**config.mk**
```make
export PLATFORM = ihp-sg13g2
export DESIGN_NAME = temp_bcd_converter
export DESIGN_NICKNAME = d
export VERILOG_FILES = /design/src/rtl/temp_bcd_converter.sv
export SDC_FILE = /design/constraint.sdc
export NUM_CORES = 1
export LEC_CHECK = 0
export BUFFER_PORTS_ARGS = -buffer_cell sg13g2_buf_2
export CAP_MARGIN = 20
export CORE_UTILIZATION = 40
export DETAILED_ROUTE_END_ITERATION = 12
export HOLD_SLACK_MARGIN = 0.02
export PLACE_DENSITY = 0.6
export RECOVER_POWER = 100
export SKIP_LAST_GASP = 1
export SLEW_MARGIN = 25
export SYNTH_ARGS = -nofsm -noshare
export SYNTH_HDL_FRONTEND = slang
export SYNTH_SLANG_ARGS = --single-unit
export TNS_END_PERCENT = 1
```
**constraint.sdc**
```tcl
create_clock -name clk -period 1.2 [get_ports clk]
set_input_delay 0.06 -clock clk [delete_from_list [all_inputs] [get_ports clk]]
set_output_delay 0.06 -clock clk [all_outputs]
set_load 0.005 [all_outputs]
```
**src/rtl/temp_bcd_converter.sv**
```systemverilog
// Sequential binary-to-BCD stage for the DS18B20 temperature word: iterative double-dabble
// on the integer field plus a tenths digit derived from the 1/16 degC fraction.
module temp_bcd_converter #(
    parameter int ROUND_TENTHS = 0,
    parameter int BLANK_ZEROS  = 1
) (
    input  logic        clk,
    input  logic        rst,
    input  logic [15:0] temp_i,
    input  logic        temp_valid_i,
    output logic        busy_o,
    output logic        done_o,
    output logic        sign_o,
    output logic [1:0]  hundreds_o,
    output logic [3:0]  tens_o,
    output logic [3:0]  units_o,
    output logic [3:0]  tenths_o,
    output logic        hund_blank_o,
    output logic        tens_blank_o
);

    localparam logic [1:0] S_IDLE  = 2'd0;
    localparam logic [1:0] S_LOAD  = 2'd1;
    localparam logic [1:0] S_SHIFT = 2'd2;
    localparam logic [1:0] S_DONE  = 2'd3;

    logic [1:0]  state;
    logic        pend_flag;
    logic [12:0] pend_word;
    logic        sign_r;
    logic [11:0] mag_r;
    logic [9:0]  bcd;
    logic [7:0]  int_sr;
    logic [2:0]  iter;
    logic [3:0]  tenths_r;

    // Bits [14:12] only repeat the sign; only bit 15 and the low 12 bits carry information.
    logic unused_ext_bits;
    assign unused_ext_bits = ^temp_i[14:12];

    function automatic logic [11:0] magnitude(input logic [12:0] word);
        logic signed [12:0] sval;
        logic [12:0]        neg;
        sval = signed'(word);
        neg  = unsigned'(-sval);
        return word[12] ? neg[11:0] : word[11:0];
    endfunction

    function automatic logic [3:0] tenths_of(input logic [3:0] frac);
        logic [7:0] prod;
        prod = ({4'd0, frac} << 3) + ({4'd0, frac} << 1);
        if (ROUND_TENTHS != 0) begin
            prod = prod + 8'd8;
        end
        return prod[7:4];
    endfunction

    function automatic logic [3:0] add3(input logic [3:0] nib);
        return (nib >= 4'd5) ? nib + 4'd3 : nib;
    endfunction

    // One double-dabble iteration: correct each BCD nibble, then shift {bcd, int_sr} left by one.
    function automatic logic [17:0] dabble_step(input logic [9:0] b, input logic [7:0] s);
        logic [17:0] joined;
        joined = {b[9:8], add3(b[7:4]), add3(b[3:0]), s};
        return {joined[16:0], 1'b0};
    endfunction

    assign busy_o = (state == S_LOAD) || (state == S_SHIFT);

    always_ff @(posedge clk) begin
        if (!rst) begin
            state        <= S_IDLE;
            pend_flag    <= 1'b0;
            pend_word    <= '0;
            sign_r       <= 1'b0;
            mag_r        <= '0;
            bcd          <= '0;
            int_sr       <= '0;
            iter         <= '0;
            tenths_r     <= '0;
            done_o       <= 1'b0;
            sign_o       <= 1'b0;
            hundreds_o   <= '0;
            tens_o       <= '0;
            units_o      <= '0;
            tenths_o     <= '0;
            hund_blank_o <= 1'b0;
            tens_blank_o <= 1'b0;
        end else begin
            done_o <= 1'b0;

            // A strobe arriving while a conversion is in flight is parked; the newest one wins.
            if (temp_valid_i && (state != S_IDLE)) begin
                pend_flag <= 1'b1;
                pend_word <= {temp_i[15], temp_i[11:0]};
            end

            case (state)
                S_IDLE: begin
                    if (temp_valid_i) begin
                        sign_r    <= temp_i[15];
                        mag_r     <= magnitude({temp_i[15], temp_i[11:0]});
                        pend_flag <= 1'b0;
                        state     <= S_LOAD;
                    end else if (pend_flag) begin
                        sign_r    <= pend_word[12];
                        mag_r     <= magnitude(pend_word);
                        pend_flag <= 1'b0;
                        state     <= S_LOAD;
                    end
                end

                S_LOAD: begin
                    bcd      <= '0;
                    int_sr   <= mag_r[11:4];
                    iter     <= '0;
                    tenths_r <= tenths_of(mag_r[3:0]);
                    state    <= S_SHIFT;
                end

                S_SHIFT: begin
                    {bcd, int_sr} <= dabble_step(bcd, int_sr);
                    iter          <= iter + 3'd1;
                    if (iter == 3'd7) begin
                        state <= S_DONE;
                    end
                end

                S_DONE: begin
                    done_o       <= 1'b1;
                    // A value that displays as 0.0 is shown unsigned.
                    sign_o       <= sign_r && !((bcd == 10'd0) && (tenths_r == 4'd0));
                    hundreds_o   <= bcd[9:8];
                    tens_o       <= bcd[7:4];
                    units_o      <= bcd[3:0];
                    tenths_o     <= tenths_r;
                    hund_blank_o <= (BLANK_ZEROS != 0) && (bcd[9:8] == 2'd0);
                    tens_blank_o <= (BLANK_ZEROS != 0) && (bcd[9:4] == 6'd0);
                    state        <= S_IDLE;
                end

                default: state <= S_IDLE;
            endcase
        end
    end

endmodule

```
==> impl_metrics.csv <==
group,metric,value,unit
status,status,"finished with violations",
status,violations,"fanout limit",
setup_path,crit_chain,"nor4_1 > buf_1 > nand3b_1 > mux2_1 > a221oi_1 > a21oi_1",
setup_path,critPathCaptureType,"flop",
setup_path,worst-path-stages,6,
setup_path,reg2reg_to,"mag_r[9]",
setup_path,rrSetupSlack,0.06,ns
clock_tree,root_buffer,"buf_4",
synth,yosysWarnings,1,
placed_design,place_congestion,0.4790,
setup_path,worst_ep_required_time,1.40,ns
setup_path,worst_path_largest_cell_delay,0.21,ns
setup_path,critPathBufInv,1,
layout,final-seq-area,3531,sq um
setup_path,crit_family,"simple AND/OR/NAND/NOR gates",
drt,drt_iter0_markers,124,
drt,routed_via_density,5.562,
grt,first_global_vias,3553,
synth,synth_comb_area_leader,"simple AND/OR/NAND/NOR gates",
synth,synth_top_cell_area_share,48.70,%
clock_tree,cts.path.max_buffers,2,
floorplan,die_w,169.6,microns
layout,post-route-util,49.55,%
grt,grt_overflow,0,
timing,finalCritPeriodShare,95.38,%
timing,fmax,0.8737,GHz
timing,min_period,1.145,ns
clock_tree,clock_sinks,72,
drt,ant_nets,0,
synth,synth_flop_cell,"dfrbpq_1",
synth,synth_area_leader_cell,"dfrbpq_1",
timing,clock_skew,0.007286,ns
layout,area_growth,21.22,%
timing,rsz0062_at_grt,"yes",
layout,multi_input_area,3284,sq um
min_path,hp-class,"input pin to flop",
floorplan,row_count,35,
timing,fin_setup_tns,0,ns
floorplan,initial_core_util,40.88,%
drt,routed_wl,12.93,mm
synth,synth_seq_cells,72,
drt,wl_per_cell,20.88,microns
synth,yosysUniqueCellTypes,32,
layout,n_antenna_cell,0,
drt,wl_metal4,206,microns
layout,drive_gt1_share,8.724,%
pwr,p_per_area,644.6,nW/um^2
floorplan,io_pins,38,
layout,fill_cells,1084,
floorplan,die_y,169.6,microns
floorplan,design.core.area,17720,sq um
setup_path,cp-start-kind,"flop",
grt,antenna_found_initial,0,
timing,tightest_slew,0.3246,ns
synth,post-synth-top-count-cell,"dfrbpq_1",
grt,grt_max_degree,17,
setup_path,crit_end,"mag_r[9]",
setup_path,arrival,1.34,ns
job,cap_violations,0,
clock_tree,clock_latency,0.33,ns
layout,final_nets,632,
placed_design,dp_hpwl,9.803,mm
setup_path,reg2regPathDepth,6,
drt,first_pass_iters,4,
setup_path,critPathKind,"flop to flop",
synth,synth_xor_area_share,4.409,%
synth,synth.mux.area_fraction,5.512,%
drt,routedLengthmetal2,7.075,mm
drt,vias,3443,
placed_design,placed_area,8161,sq um
timing,slew_headroom,87.05,%
setup_path,cp_max_fo,4,
synth,synth_area,7243,sq um
pwr,ir_worst_vdd,0.005873,V
synth,synth_cells,461,
timing,report.final.slew_viol_count,0,
drt,drc_errors,0,
timing,finalSetupViolCount,0,
grt,grt_pass1_wl,21.59,mm
timing,finalHoldViolations,0,
setup_path,slowest_stage,"dfrbpq_1",
synth,synthTopCellsByCount,"dfrbpq_1 (72), nand2_1 (59), a21oi_1 (52)",
placed_design,placedCellCount,578,
placed_design,port_buffers,34,
synth,synth.area.top_cells,"dfrbpq_1 (49%), a21oi_1 (6.5%), nand2_1 (5.9%), mux2_1 (5.5%), nor2_1 (4.3%)",
synth,synth_compound_area_share,15.14,%
synth,yosys.area_share.simple,20.17,%
layout,final_cell_area,8780,sq um
synth,syn_avg_cell_area,15.71,sq um
timing,drv_fanout,1,
clock_tree,cts-buffers-inserted,17,
pwr,leakage,590.4,nW
clock_tree,clkTransAtPathRegs,0.03,ns
grt,grt_usage,6.517,%
floorplan,die_area,28750,sq um
synth,ys_seq_area_share,48.70,%
layout,fin_cells,619,
floorplan,n_tap_cell,0,
clock_tree,cts_tree,"built",
setup_path,r2r_start,"pend_word[6]",
drt,metal3WireLength,5.645,mm
setup_path,crit_start,"pend_word[6]",
clock_tree,cts_max_level,4,
per-stage QoR:
stage | power, mW | setup slack, ns | hold WS [ns]
5_1_grt | 5.901 | -0.02986 | 0.02375
4_1_cts | 5.717 | 0.02286 | 0.02127
3_3_place_gp | 3.950 | 0.09761 | 0.2754
6_report | 5.660 | 0.05544 | 0.03947
3_5_place_dp | 3.962 | 0.03981 | 0.2799
2_1_floorplan | 3.808 | 0.1076 | 0.2151
tightest hold or removal path, stage by stage:
cell and delay (ns):
buf_2 0.08, mux2_1 0.12, and2_1 0.07
cells by family after synthesis:
logic type / after synthesis
AND/OR/NAND/NOR: 175
AO/OA/AOI/OAI: 114
flip-flops: 72
buffers and inverters: 55
XOR/XNOR: 22
multiplexers: 22
other: 1
power by group:
part	total, mW	switching, mW	internal (mW)
Sequential	3.42	0.0538	3.36
Clock	1.70	0.673	1.02
Combinational	0.545	0.302	0.243
Total	5.66	1.03	4.63
repair_timing:
action | in CTS | in global routing
hold endpoints to repair | 10 | 0
pin swaps | 0 | 1
setup buffers | 0 | 6
endpoints found under the setup margin | 1 | 6
hold buffers | 10 | 0
resized for setup | 4 | 1
metal layers:
| metal | GRT usage, % | up-vias | part of all wire [%] |
|---|---|---|---|
| Metal5 | 0 | - | 0 |
| Metal2 | 16.85 | 1536 | 55 |
| Metal1 | - | 1875 | - |
| Metal3 | 9.977 | 32 | 44 |
| Metal4 | 0 | 0 | 1.6 |
area by class of cell:
type | instances | area share (%)
repair buffers | 103 | 10.56
inverters | 14 | 0.9093
flip-flops and latches | 72 | 40.21
clock buffers | 17 | 4.464
tie cells | 72 | 5.952
multi-input cells | 333 | 37.40
clock inverters | 8 | 0.4960
state kept, by name, summed over array words and instances (netlist names), 4 cells and up:
name       count
tens_o         4
units_o        4
bcd           10
tenths_o       4
mag_r         12
pend_word     13
tenths_r       4
int_sr         8
worst min-delay path by stage:
| stage | start | end | slack (ns) | cells past startpoint |
|---|---|---|---|---|
| 4_1_cts | temp_i[2] | pend_word[2] | 0.02 | 3 |
| 3_3_place_gp | temp_valid_i | pend_flag | 0.28 | 3 |
| 2_1_floorplan | done_o | done_o | 0.22 | 0 |
| 3_5_place_dp | temp_valid_i | pend_flag | 0.28 | 3 |
| 6_report | temp_i[2] | pend_word[2] | 0.04 | 3 |
| 5_1_grt | temp_i[1] | pend_word[1] | 0.02 | 3 |
cells in the final DEF, fill, tap and decap left out:
cell type	synthesis	final
nor4_2	2	2
nor2b_1	4	4
nand3b_1	1	1
o21ai_1	33	33
buf_2	10	23
a21oi_1	52	52
nand3_1	21	21
dfrbpq_2	0	2
a22oi_1	25	25
tiehi	1	72
nand4_1	1	1
a221oi_1	2	2
nand2b_1	2	2
buf_1	27	66
nor4_1	6	6
nor2_1	43	41
xnor2_1	15	15
or2_1	2	2
inv_2	1	2
nor2_2	1	3
xor2_1	7	7
dfrbpq_1	72	70
and3_1	2	2
nor3_1	10	10
nand2_1	59	59
and4_1	1	1
buf_4	3	3
inv_1	13	20
buf_8	1	18
mux2_1	22	22
a21o_1	2	2
nand2_2	1	1
dlygate4sd3_1	0	10
and2_1	19	19
Note: power is estimated with default switching activity, not from simulation.
